<file path="config.mk">
export PLATFORM = ihp-sg13g2
export DESIGN_NAME = sig_debounce
export DESIGN_NICKNAME = d
export VERILOG_FILES = /design/src/rtl/sig_debounce.sv
export SDC_FILE = /design/constraint.sdc
export NUM_CORES = 1
export LEC_CHECK = 0
export ABC_AREA = 1
export ABC_CLOCK_PERIOD_IN_PS = 1470
export BUFFER_PORTS_ARGS = -buffer_cell sg13g2_buf_2
export CELL_PAD_IN_SITES_DETAIL_PLACEMENT = 1
export CELL_PAD_IN_SITES_GLOBAL_PLACEMENT = 1
export CORE_ASPECT_RATIO = 0.75
export CORE_MARGIN = 22
export CORE_UTILIZATION = 40
export CTS_CLUSTER_SIZE = 5
export DETAILED_ROUTE_END_ITERATION = 6
export GPL_TIMING_DRIVEN = 0
export PLACE_DENSITY = 0.72
export SKIP_CTS_REPAIR_TIMING = 1
export SLEW_MARGIN = 10
export SYNTH_ARGS = -nofsm -noshare
export SYNTH_HDL_FRONTEND = slang
export SYNTH_SLANG_ARGS = --single-unit
</file>
<file path="constraint.sdc">
create_clock -name clk -period 1.47 [get_ports clk]
set_input_delay 0.2205 -clock clk [delete_from_list [all_inputs] [get_ports clk]]
set_output_delay 0.2205 -clock clk [all_outputs]
set_load 0.01 [all_outputs]
</file>
<file path="src/rtl/sig_debounce.sv">
// Two-flop synchronizer followed by a qualification FSM that only passes a new
// level after STABLE_CYCLES consecutive matching samples; rejected candidates are counted.
module sig_debounce #(
   parameter int unsigned STABLE_CYCLES = 16,
   parameter int unsigned CNT_W         = 8,
   parameter logic        INIT_LEVEL    = 1'b0
) (
   input  logic             clk,
   input  logic             rst,
   input  logic             sig_in,
   input  logic             glitch_clr,
   output logic             sig_out,
   output logic             busy,
   output logic [CNT_W-1:0] glitch_cnt
);

   localparam logic [15:0] CNT_LAST = 16'(STABLE_CYCLES - 1);

   typedef enum logic {
      ST_STABLE  = 1'b0,
      ST_QUALIFY = 1'b1
   } state_t;

   state_t           state, state_nxt;
   logic [15:0]      cnt, cnt_nxt;
   logic             sync1, sync2;
   logic             sig_out_nxt;
   logic             glitch_evt;
   logic [CNT_W-1:0] glitch_cnt_nxt;

   // Hold at all-ones so a noisy line cannot wrap the diagnostic count back to small values.
   function automatic logic [CNT_W-1:0] sat_inc(input logic [CNT_W-1:0] v);
      if (&v) return v;
      else    return v + CNT_W'(1);
   endfunction

   // Synchronizer stage: sig_in reaches nothing else.
   always_ff @(posedge clk) begin
      if (rst) begin
         sync1 <= INIT_LEVEL;
         sync2 <= INIT_LEVEL;
      end else begin
         sync1 <= sig_in;
         sync2 <= sync1;
      end
   end

   always_comb begin
      state_nxt   = state;
      cnt_nxt     = cnt;
      sig_out_nxt = sig_out;
      glitch_evt  = 1'b0;
      case (state)
         ST_STABLE: begin
            if (sync2 != sig_out) begin
               state_nxt = ST_QUALIFY;
               cnt_nxt   = 16'd1;
            end else begin
               cnt_nxt = 16'd0;
            end
         end
         ST_QUALIFY: begin
            if (sync2 == sig_out) begin
               state_nxt  = ST_STABLE;
               cnt_nxt    = 16'd0;
               glitch_evt = 1'b1;
            end else if (cnt == CNT_LAST) begin
               state_nxt   = ST_STABLE;
               cnt_nxt     = 16'd0;
               sig_out_nxt = sync2;
            end else begin
               cnt_nxt = cnt + 16'd1;
            end
         end
         default: begin
            state_nxt = ST_STABLE;
            cnt_nxt   = 16'd0;
         end
      endcase
   end

   // A clear coinciding with a glitch leaves the count at zero.
   always_comb begin
      glitch_cnt_nxt = glitch_cnt;
      if (glitch_clr)      glitch_cnt_nxt = '0;
      else if (glitch_evt) glitch_cnt_nxt = sat_inc(glitch_cnt);
   end

   // Qualification stage: reset discards any candidate without counting it.
   always_ff @(posedge clk) begin
      if (rst) begin
         state      <= ST_STABLE;
         cnt        <= 16'd0;
         sig_out    <= INIT_LEVEL;
         glitch_cnt <= '0;
      end else begin
         state      <= state_nxt;
         cnt        <= cnt_nxt;
         sig_out    <= sig_out_nxt;
         glitch_cnt <= glitch_cnt_nxt;
      end
   end

   assign busy = (state == ST_QUALIFY);

endmodule

</file>
# [After elaboration in Yosys (flattened, before gate mapping)]
# Index checks and enable logic that the tools add are counted.
[word_totals] inputBits=4 ff_bits=28
[op_classes] n_bitwise=3 n_eq_ne=3 n_reduce_logical=4 n_addsub=2 muxes=10
[op_table] operator="$mux W16" count=2
[op_table] operator="$pmux W16 S2" count=1
[op_table] operator="$add A16 B1 Y16 const B" count=1
[op_table] operator="$eq A16 B4 Y1 const B" count=1
[op_table] operator="$add A8 B1 Y8 const B" count=1
[op_table] operator="$reduce_and A8 Y1" count=1
[op_table] operator="$mux W1" count=6
[op_table] operator="$not A1 Y1" count=3
[op_table] operator="$reduce_and A3 Y1" count=1
[op_table] operator="$pmux W1 S2" count=1
[op_table] operator="$reduce_and A2 Y1" count=1
[op_table] operator="$reduce_or A2 Y1" count=1
[op_table] operator="$eq A1 B1 Y1" count=1
[op_table] operator="$ne A1 B1 Y1" count=1

# [Longest topological paths before layout]
# Gate-level depths: netlist of the first run.
[logic_depth] word_depth=4 ltp_mapped=11

# [Worst setup path after synthesis of the first run]
# OpenSTA, ideal clock, no wires.
[synth_path] kind="register -> register" from="register cnt[0]" to="register cnt[15]" path_stages_with_launch=10 setup_time_ns=0.119 n_path_buf=0 required_time_ns=1.351 path_slack_ns=0.147 arrival_ns=1.204 synth_period_minus_slack_ns=1.323 cell_sequence="dfrbpq_1 -> nand2_2 -> nor3_2 -> nand4_1 -> nor3_2 -> nand4_1 -> nor3_2 -> nand2_2 -> nand2b_2 -> nor2b_2"
[synth_between] elab_chain_len=4 elab_cells_between_ends=5 classes_between="add/sub: 1; eq/ne: 1; mux: 3"
[synth_rtl] item="start, declared" line_no="25" source="logic [15:0] cnt, cnt_nxt;"
[synth_rtl] item="start signal, assigned" line_no="98" source="cnt <= cnt_nxt;"
[synth_rtl] item="$add A16 B1 Y16 or $eq A16 B4 Y1 (tied branches)" line_no="72, 67"
[synth_rtl] item="$mux W16 *" line_no="67" source="end else if (cnt == CNT_LAST) begin"
[synth_rtl] item="$mux W16 *" line_no="63" source="if (sync2 == sig_out) begin"
[synth_rtl] item="$pmux W16 S2 *" line_no="53" source="case (state)"
# Every way passes the cells marked *; elsewhere a longest branch is shown, timed or not.
# A chain may end at the register's enable or synchronous reset.

# [Worst setup path in the final report of the first run]
[layout_path] from="register cnt[2]" to="register cnt[15]"
# The elaborated chain is that of the path after synthesis.

==> impl_metrics.csv, run 1 <==
group,metric,value,unit
grt,grtUsageTotal,3.90,%
pwr,clkPwrFrac,20.9,%
final_layout,drive_gt1_share,15.0,%
final_layout,n_fill_cell,396,
critical_path,r2r_slack,-80,ps
floorplan,die_w,132,um
pwr,pwr-share-comb,1.8,%
yosys,synth-compound-area-share,4.52,%
sta,hold_ws,153,ps
drt,drtIter0Drc,24,
pwr,seqPwrFrac,77.4,%
place,port_buffers,13,
critical_path,crit_chain,"inv_1 > nor3_2 > nand4_1 > nor3_2 > nand4_1 > buf_2 > nor3_2 > nand2_2 > nand2b_2 > nor2b_2",
outcome,failed_checks,"negative setup slack",
final_layout,fin_nets,206,
floorplan,coreArea,5640,sq um
min_path,hold_path_end,"sync1$_SDFF_PP0_",
sta,worstMarginPinSlew,218,ps
sta,relSlewSlack,91.3,%
min_path,holdCritStartpoint,"rst",
floorplan,nWellTaps,0,
pwr,internal_power,1.16,mW
drt,route.detailed.drc,0,
final_layout,syn_to_final_growth,20.5,%
min_path,hold_class,"in2reg",
sta,fmax,647,MHz
grt,grt_max_degree,9,
critical_path,critPathKind,"reg2reg",
critical_path,max_stage_delay,220,ps
yosys,synth_cells,144,
critical_path,cp_slowest_cell,"nand4_1",
clock_tree,clock_latency,200,ps
sta,fin_skew,3.00,ps
critical_path,cp_top_family,"simple AND/OR/NAND/NOR gates",
place,dpl.hpwl,3090,um
pwr,finalPower,1.34,mW
sta,report.final.slew_viol_count,0,
critical_path,cp-start-kind,"flop",
clock_tree,tritoncts,"done",
clock_tree,cts.path.max_buffers,2,
sta,hold_viol,0,
drt,vias_per_cell,5.02,
critical_path,setup.worst_path.start,"cnt[2]$_SDFF_PP0_",
grt,grt_pass1_vias,1097,
grt,grt_remaining_overflow,0,
critical_path,worstRegToRegCells,10,
floorplan,dieArea,14500,sq um
sta,finalSetupViolations,3,
yosys,synth_comb_area_leader,"simple AND/OR/NAND/NOR gates",
drt,first_pass_iters,4,
clock_tree,clock_sinks,28,
critical_path,reg2reg_to,"cnt[15]$_SDFF_PP0_",
clock_tree,clk_pin_slew_worst_paths,50,ps
sta,min_period,1550,ps
floorplan,ioPinCount,14,
yosys,postSynthAreaPerCell,16.2,sq um
critical_path,rr_startpoint,"cnt[2]$_SDFF_PP0_",
drt,dr_total_vias,1003,
drt,wl_per_cell,19.6,um
drt,postRouteAntennaNets,0,
critical_path,cp.required,1550,ps
yosys,yosysWarningCount,1,
flow_run,maxCapViolCount,0,
yosys,synth_xor_xnor_area_share,0.623,%
yosys,synthDistinctLibCells,22,
pwr,switchingPower,0.172,mW
critical_path,arrival,1630,ps
clock_tree,cts_max_level,2,
pwr,p_per_area,476,nW/um^2
place,place.gp.congestion,0.491,
final_layout,n_antenna_cell,0,
floorplan,rows,17,
grt,antenna_found_initial,0,
yosys,ys_seq_area_share,58.9,%
sta,fin_crit_sh,105,%
yosys,muxShareOfSynthArea,0,%
yosys,ys_ff_latch,28,
critical_path,path_buf_inv,2,
yosys,netlist_area,2330,sq um
pwr,switching_share,12.9,%
final_layout,final_common_cell,"tiehi",
drt,wl,3930,um
final_layout,final_cell_mix,"28 x tiehi, 26 x dfrbpq_1, 25 x nor2_1",
critical_path,timing.critical_path.mode_cell,"nor3_2",
floorplan,die_y,110,um
yosys,yosys.area_share.simple,30.0,%
clock_tree,cts_buffers,5,
pwr,peakVddDrop,2.24,mV
clock_tree,cts-root-buf,"buf_4",
sta,finalWorstSetupSlack,-75.4,ps
sta,drv_fanout,0,
sta,rsz0062_at_grt,"yes",
outcome,status,"complete, but fails checks",
min_path,min_path_cells,2,
critical_path,path_max_fanout,5,
grt,grt_first_pass_wirelength,6310,um
floorplan,initial_core_util,41.3,%
critical_path,end_kind,"flop",
pwr,p_leak,167,nW
==> cell type report <==
| type | instances | area (sq um) | share of cell area [%] |
|---|---|---|---|
| multi-input cells | 91 | 822 | 29.3 |
| flip-flops and latches | 28 | 1380 | 49.0 |
| inverters | 23 | 125 | 4.46 |
| clock buffers | 5 | 72.6 | 2.59 |
| repair buffers | 24 | 201 | 7.18 |
| tie cells | 28 | 203 | 7.24 |
| plain buffers | 1 | 7.26 | 0.259 |
==> routing by layer <==
layer / vias up / global-route usage (%) / routed length [um]
Metal5: - / 0 / 0
Metal4: 0 / 0 / 0
Metal3: 0 / 6.30 / 1640
Metal2: 430 / 9.69 / 2280
Metal1: 573 / - / -
==> kinds of logic (layout without fill, tap and decap cells) <==
kind of cell	Yosys count	in the layout
XOR/XNOR	1	1
buffers and inverters	24	53
AO/OA/AOI/OAI	11	11
AND/OR/NAND/NOR	79	79
flip-flops	28	28
other	1	28
==> flip-flops by register name, summed over array words and instances (netlist names) <==
register    cells
sync1           1
busy            1
sync2           1
cnt            16
glitch_cnt      8
sig_out         1
==> worst register-to-register path: stages, from the launching register on <==
cell	delay [ps]
dfrbpq_1	200
inv_1	70
nor3_2	160
nand4_1	220
nor3_2	160
nand4_1	130
buf_2	110
nor3_2	160
nand2_2	90
nand2b_2	30
nor2b_2	90
==> cell usage after synthesis <==
cell type / instances / area, sq um
and3_1: 1 / 12.7
a221oi_1: 1 / 14.5
nand3b_1: 1 / 12.7
nand2b_1: 1 / 9.07
inv_1: 23 / 125
a21oi_1: 6 / 54.4
nand3_1: 3 / 27.2
nor3_1: 18 / 163
o21ai_1: 4 / 36.3
nor3_2: 3 / 49.0
nor4_1: 2 / 21.8
nand2_2: 2 / 21.8
nor2b_2: 1 / 12.7
xor2_1: 1 / 14.5
tiehi: 1 / 7.26
buf_1: 1 / 7.26
dfrbpq_1: 28 / 1370
nand2_1: 13 / 94.3
nand4_1: 3 / 32.7
nor2_1: 25 / 181
nor2b_1: 5 / 45.4
nand2b_2: 1 / 14.5
==> metrics by stage <==
stage / utilization (%) / cell area, sq um / instances / setup WS, ps / setup TNS (ps)
after detailed placement: 47.0 / 2650 / 185 / -123 / -204
after floorplan: - / 2530 / 171 / 147 / 0
after CTS: 48.2 / 2720 / 190 / -140 / -236
final: 49.7 / 2810 / 200 / -75.4 / -117
after global routing: 49.7 / 2810 / 200 / -203 / -548
after global placement: 46.8 / 2640 / 184 / -57.0 / -73.4
==> how the worst max path moves through the flow <==
stage                                    end  depth (start not counted)  slack, ps
after floorplan           cnt[15]$_SDFF_PP0_                          9        150
after global placement    cnt[15]$_SDFF_PP0_                          9        -60
after detailed placement  cnt[15]$_SDFF_PP0_                          9       -120
after CTS                 cnt[15]$_SDFF_PP0_                          9       -140
after global routing      cnt[15]$_SDFF_PP0_                         10       -200
final                     cnt[15]$_SDFF_PP0_                         10        -80
==> power by group through the flow <==
| stage | logic (mW) | registers, mW | clock network, mW |
|---|---|---|---|
| after detailed placement | 0.0218 | 1.05 | 0 |
| after floorplan | 0.0145 | 1.05 | 0 |
| after CTS | 0.0218 | 1.03 | 0.295 |
| after global placement | 0.0211 | 1.05 | 0 |
| after global routing | 0.0279 | 1.03 | 0.317 |
| final | 0.0237 | 1.03 | 0.279 |
Power figures use the tool's default switching activity.
==> run 2: changes to the inputs <==
--- a/config.mk
+++ b/config.mk
@@ -6,7 +6,7 @@
 export NUM_CORES = 1
 export LEC_CHECK = 0
 export ABC_AREA = 1
-export ABC_CLOCK_PERIOD_IN_PS = 1470
+export ABC_CLOCK_PERIOD_IN_PS = 1350
 export BUFFER_PORTS_ARGS = -buffer_cell sg13g2_buf_2
 export CELL_PAD_IN_SITES_DETAIL_PLACEMENT = 1
 export CELL_PAD_IN_SITES_GLOBAL_PLACEMENT = 1
@@ -16,7 +16,8 @@
 export CTS_CLUSTER_SIZE = 5
 export DETAILED_ROUTE_END_ITERATION = 6
 export GPL_TIMING_DRIVEN = 0
-export PLACE_DENSITY = 0.72
+export PLACE_DENSITY_LB_ADDON = 0.05
+export REMOVE_ABC_BUFFERS = 1
 export SKIP_CTS_REPAIR_TIMING = 1
 export SLEW_MARGIN = 10
 export SYNTH_ARGS = -nofsm -noshare
==> constraint.sdc (replaced) <==
create_clock -name clk -period 1.35 [get_ports clk]
set_input_delay 0.2025 -clock clk [delete_from_list [all_inputs] [get_ports clk]]
set_output_delay 0.2025 -clock clk [all_outputs]
set_load 0.01 [all_outputs]
==> run 2 against run 1 <==
Against the previous run: the flow still finishes with violations (negative setup slack); largest cell class unchanged; sequential share of layout area down 0.90 points; critical path type unchanged; flip-flop and latch count unchanged; sequential power up 9.7%; maximum frequency up 6.0%.
==> impl_metrics.csv, run 2 (same netlist as run 1, synthesis figures left out) <==
group,metric,value,unit
place,dpl.hpwl,3020,um
final_layout,top_register,"cnt",
grt,grt_pass1_vias,1056,
clock_tree,tritoncts,"done",
clock_tree,clk_pin_slew_worst_paths,50,ps
final_layout,utilization,50.8,%
clock_tree,cts-root-buf,"buf_4",
drt,wl_metal2,2380,um
drt,wl_metal3,1630,um
sta,fmax,686,MHz
critical_path,cp.required,1420,ps
floorplan,initial_core_util,41.3,%
drt,wl,4050,um
final_layout,n_antenna_cell,0,
place,pre_cts_ws,-246,ps
final_layout,largest_register_ffs,16,
clock_tree,cts_buffers,5,
critical_path,path_max_fanout,4,
sta,worstMarginPinSlew,166,ps
min_path,min_path_cells,2,
grt,grt_first_pass_wirelength,6190,um
critical_path,end_kind,"flop",
floorplan,rows,17,
grt,antenna_found_initial,0,
sta,fin_skew,3.93,ps
pwr,clkPwrFrac,20.9,%
critical_path,critPathKind,"reg2reg",
drt,first_pass_iters,4,
outcome,status,"complete, but fails checks",
final_layout,syn_to_final_growth,23.1,%
pwr,pwr-share-comb,1.9,%
sta,finalSetupViolations,3,
pwr,seqPwrFrac,77.2,%
clock_tree,clock_latency,190,ps
sta,relSlewSlack,93.4,%
drt,vias_per_cell,5.12,
pwr,switching_share,12.9,%
flow_run,maxCapViolCount,0,
grt,grtUsageTotal,3.78,%
drt,drtIter0Drc,49,
clock_tree,clock_sinks,28,
pwr,peakVddDrop,2.53,mV
final_layout,final_common_cell,"tiehi",
drt,wl_metal4,40,um
floorplan,die_w,132,um
drt,postRouteAntennaNets,0,
floorplan,coreArea,5640,sq um
sta,rsz0062_at_grt,"yes",
critical_path,arrival,1530,ps
drt,route.detailed.drc,0,
outcome,failed_checks,"negative setup slack",
pwr,switchingPower,0.188,mW
pwr,p_per_area,508,nW/um^2
clock_tree,cts.path.max_buffers,2,
sta,finalWorstSetupSlack,-108,ps
sta,tns,-215,ps
pwr,p_leak,160,nW
sta,fin_crit_sh,108,%
min_path,hold_class,"in2reg",
critical_path,cp-start-kind,"flop",
drt,wl_per_cell,19.7,um
sta,min_period,1460,ps
grt,grt_max_degree,9,
pwr,finalPower,1.46,mW
final_layout,drive_gt1_share,17.0,%
final_layout,top_regs,"cnt: 16 flops, glitch_cnt: 8 flops",
place,port_buffers,13,
clock_tree,cts_max_level,2,
critical_path,worstRegToRegCells,11,
floorplan,nWellTaps,0,
floorplan,ioPinCount,14,
final_layout,final_cell_mix,"28 x tiehi, 25 x nor2_1, 24 x dfrbpq_1",
drt,dr_total_vias,1054,
floorplan,dieArea,14500,sq um
floorplan,die_y,110,um
sta,report.final.slew_viol_count,0,
sta,hold_viol,0,
grt,grt_remaining_overflow,0,
sta,drv_fanout,0,
pwr,internal_power,1.27,mW
final_layout,fin_nets,212,
place,place.gp.congestion,0.478,
-- run 2: cell count changes in the layout (fill, tap and decap cells not counted) --
cell | previous run | this run
buf_2 | 15 | 16
buf_1 | 10 | 15
nor2b_1 | 5 | 4
nor3_1 | 18 | 17
dfrbpq_1 | 26 | 24
nor3_2 | 3 | 4
dfrbpq_2 | 2 | 4
nor2b_2 | 1 | 2
-- run 2: power groups by stage --
stage | Combinational (mW) | Sequential, mW | Clock (mW)
2_1_floorplan | 0.0158 | 1.14 | 0
3_3_place_gp | 0.0228 | 1.14 | 0
3_5_place_dp | 0.0233 | 1.14 | 0
4_1_cts | 0.0235 | 1.12 | 0.322
5_1_grt | 0.0319 | 1.12 | 0.355
6_report | 0.0278 | 1.13 | 0.304
-- run 2: through the flow --
stage                     hold WS (ps)  instances  area (sq um)
after global routing               128        206          2870
after detailed placement           252        185          2650
after global placement             248        183          2640
final                              141        206          2870
after floorplan                    243        170          2520
after CTS                          134        190          2720
-- run 2: final timing paths --
check / startpoint / to / slack, ps
worst max register to register: cnt[1]$_SDFF_PP0_ / cnt[15]$_SDFF_PP0_ / -110
worst min register to register: sync1$_SDFF_PP0_ / sync2$_SDFF_PP0_ / 260
worst min-delay path: rst / sync1$_SDFF_PP0_ / 140
worst max-delay path: cnt[1]$_SDFF_PP0_ / cnt[15]$_SDFF_PP0_ / -110
-- run 2: layout make-up --
| cell class | count | area, sq um |
|---|---|---|
| fill | 417 | 2780 |
| sequential | 28 | 1380 |
| multi-input combinational | 91 | 833 |
| timing repair buffer | 31 | 254 |
| tie | 28 | 203 |
| inverter | 23 | 125 |
| clock buffer | 5 | 72.6 |
-- run 2: metal layers --
metal | GRT usage [%] | part of all wire (%)
Metal5 | 0 | 0
Metal4 | 0 | 0.99
Metal3 | 5.81 | 40
Metal2 | 9.79 | 59
-- run 2: worst max-delay path, stage by stage (launching register included) --
cell and delay (ps):
dfrbpq_2 190, nand2_2 70, nor3_2 140, nand4_1 130, buf_2 110, nor3_2 110
nand4_1 110, buf_2 110, nor3_2 150, nand2_2 90, nand2b_2 30, nor2b_2 90
==> run 3: changes to the inputs <==
--- a/config.mk
+++ b/config.mk
@@ -12,7 +12,7 @@
 export CELL_PAD_IN_SITES_GLOBAL_PLACEMENT = 1
 export CORE_ASPECT_RATIO = 0.75
 export CORE_MARGIN = 22
-export CORE_UTILIZATION = 40
+export CORE_UTILIZATION = 26
 export CTS_CLUSTER_SIZE = 5
 export DETAILED_ROUTE_END_ITERATION = 6
 export GPL_TIMING_DRIVEN = 0
==> run 3 against run 2 <==
Against the previous run: the flow still finishes with violations (negative setup slack); die area is 33% higher; combinational power is essentially flat; via count is 0.95% higher; design area grew 1.6%; hold slack worse by 3.3 ps; register-to-register slack lost 60 ps; clock power is 4% higher; largest cell class unchanged.
==> impl_metrics.csv, run 3 (same netlist as run 1, synthesis figures left out) <==
group,metric,value,unit
floorplan,die_y,126,um
place,placed_cell_area,2650,sq um
drt,route.detailed.drc,0,
clock_tree,tritoncts,"done",
grt,grt_pass1_vias,1108,
sta,hold_ws,137,ps
sta,drv_fanout,0,
clock_tree,clock_latency,200,ps
critical_path,max_stage_delay,200,ps
place,pre_cts_ws,-251,ps
critical_path,cp_top_family,"simple AND/OR/NAND/NOR gates",
clock_tree,clk_pin_slew_worst_paths,50,ps
final_layout,n_fill_cell,642,
drt,dr_total_vias,1064,
drt,drtIter0Drc,16,
pwr,p_per_area,504,nW/um^2
floorplan,die_w,153,um
floorplan,ioPinCount,14,
critical_path,r2r_slack,-170,ps
clock_tree,clock_sinks,28,
critical_path,cp_slowest_cell,"dfrbpq_2",
critical_path,reg2reg_to,"cnt[15]$_SDFF_PP0_",
critical_path,critPathCapture,"cnt[15]$_SDFF_PP0_",
sta,rsz0062_at_grt,"yes",
min_path,hold_class,"in2reg",
critical_path,cp.required,1430,ps
sta,worstMarginPinSlew,197,ps
clock_tree,cts_max_level,2,
critical_path,path_max_fanout,5,
final_layout,top_regs,"cnt: 16 flops, glitch_cnt: 8 flops",
sta,fmax,658,MHz
sta,fin_skew,6.09,ps
drt,first_pass_iters,5,
critical_path,rr_startpoint,"cnt[1]$_SDFF_PP0_",
grt,grt_max_degree,9,
pwr,p_leak,347,nW
final_layout,utilization,33.7,%
critical_path,crit_chain,"nand2_2 > nor3_2 > nand4_1 > buf_2 > nor3_2 > nand4_1 > nor3_2 > nand2_2 > nand2b_2 > nor2b_2",
critical_path,setup.worst_path.start,"cnt[1]$_SDFF_PP0_",
flow_run,maxCapViolCount,0,
drt,wl,4020,um
critical_path,timing.critical_path.mode_cell,"nor3_2",
critical_path,path_depth,10,
final_layout,final_area,2910,sq um
critical_path,worstRegToRegCells,10,
drt,wl_per_cell,19.2,um
critical_path,path_buf_inv,1,
sta,finalSetupViolations,4,
floorplan,coreArea,8650,sq um
place,place.gp.congestion,0.468,
final_layout,syn_to_final_growth,25.1,%
critical_path,end_kind,"flop",
critical_path,arrival,1600,ps
grt,grtUsageTotal,3.00,%
critical_path,critPathKind,"reg2reg",
grt,grt_first_pass_wirelength,6440,um
sta,min_period,1520,ps
drt,vias_per_cell,5.07,
sta,hold_viol,0,
floorplan,dieArea,19300,sq um
final_layout,regArea,1380,sq um
pwr,peakVddDrop,3.18,mV
final_layout,multiInputGateArea,851,sq um
final_layout,final_common_cell,"tiehi",
clock_tree,cts-root-buf,"buf_4",
final_layout,top_register,"cnt",
grt,antenna_found_initial,0,
final_layout,drive_gt1_share,18.6,%
sta,fin_crit_sh,113,%
clock_tree,cts.path.max_buffers,2,
final_layout,n_antenna_cell,0,
floorplan,initial_core_util,26.9,%
final_layout,largest_register_ffs,16,
sta,report.final.slew_viol_count,0,
clock_tree,cts_buffers,5,
place,dpl.hpwl,3000,um
final_layout,fin_nets,216,
final_layout,final_cell_mix,"28 x tiehi, 23 x nor2_1, 23 x dfrbpq_1",
outcome,failed_checks,"negative setup slack",
outcome,status,"complete, but fails checks",
pwr,finalPower,1.47,mW
floorplan,nWellTaps,0,
place,port_buffers,13,
grt,grt_remaining_overflow,0,
floorplan,rows,21,
drt,postRouteAntennaNets,0,
sta,finalWorstSetupSlack,-170,ps
sta,relSlewSlack,92.2,%
critical_path,cp-start-kind,"flop",
-- run 3: where the power goes --
part	switching (mW)	internal, mW
Combinational	0.0193	0.00851
Clock	0.179	0.137
Sequential	0.00161	1.12
Total	0.200	1.27
-- run 3: worst min path at each step --
stage	end	start	depth (start not counted)
after floorplan	sync2$_SDFF_PP0_	sync1$_SDFF_PP0_	1
after global placement	sync2$_SDFF_PP0_	sync1$_SDFF_PP0_	1
after detailed placement	sync2$_SDFF_PP0_	sync1$_SDFF_PP0_	1
after CTS	sync1$_SDFF_PP0_	rst	2
after global routing	sync1$_SDFF_PP0_	rst	2
final	sync1$_SDFF_PP0_	rst	2
-- run 3: area by class of cell --
cell class	instances	area share [%]
sequential	28	47.4
multi-input combinational	91	29.2
timing repair buffer	35	9.59
tie	28	6.97
inverter	23	4.36
clock buffer	5	2.49
-- run 3: metrics by stage --
| stage | cells | TNS, ps |
|---|---|---|
| global placement | 183 | -675 |
| detailed placement | 185 | -669 |
| global route | 210 | -1150 |
| finish | 210 | -445 |
| CTS | 190 | -786 |
| floorplan | 170 | 0 |
-- run 3: metal layers --
| layer | routed length (um) | track usage (%) | up-vias |
|---|---|---|---|
| Metal5 | 7 | 0 | - |
| Metal4 | 6 | 0 | 2 |
| Metal3 | 1870 | 5.21 | 6 |
| Metal2 | 2140 | 7.00 | 464 |
| Metal1 | - | - | 592 |
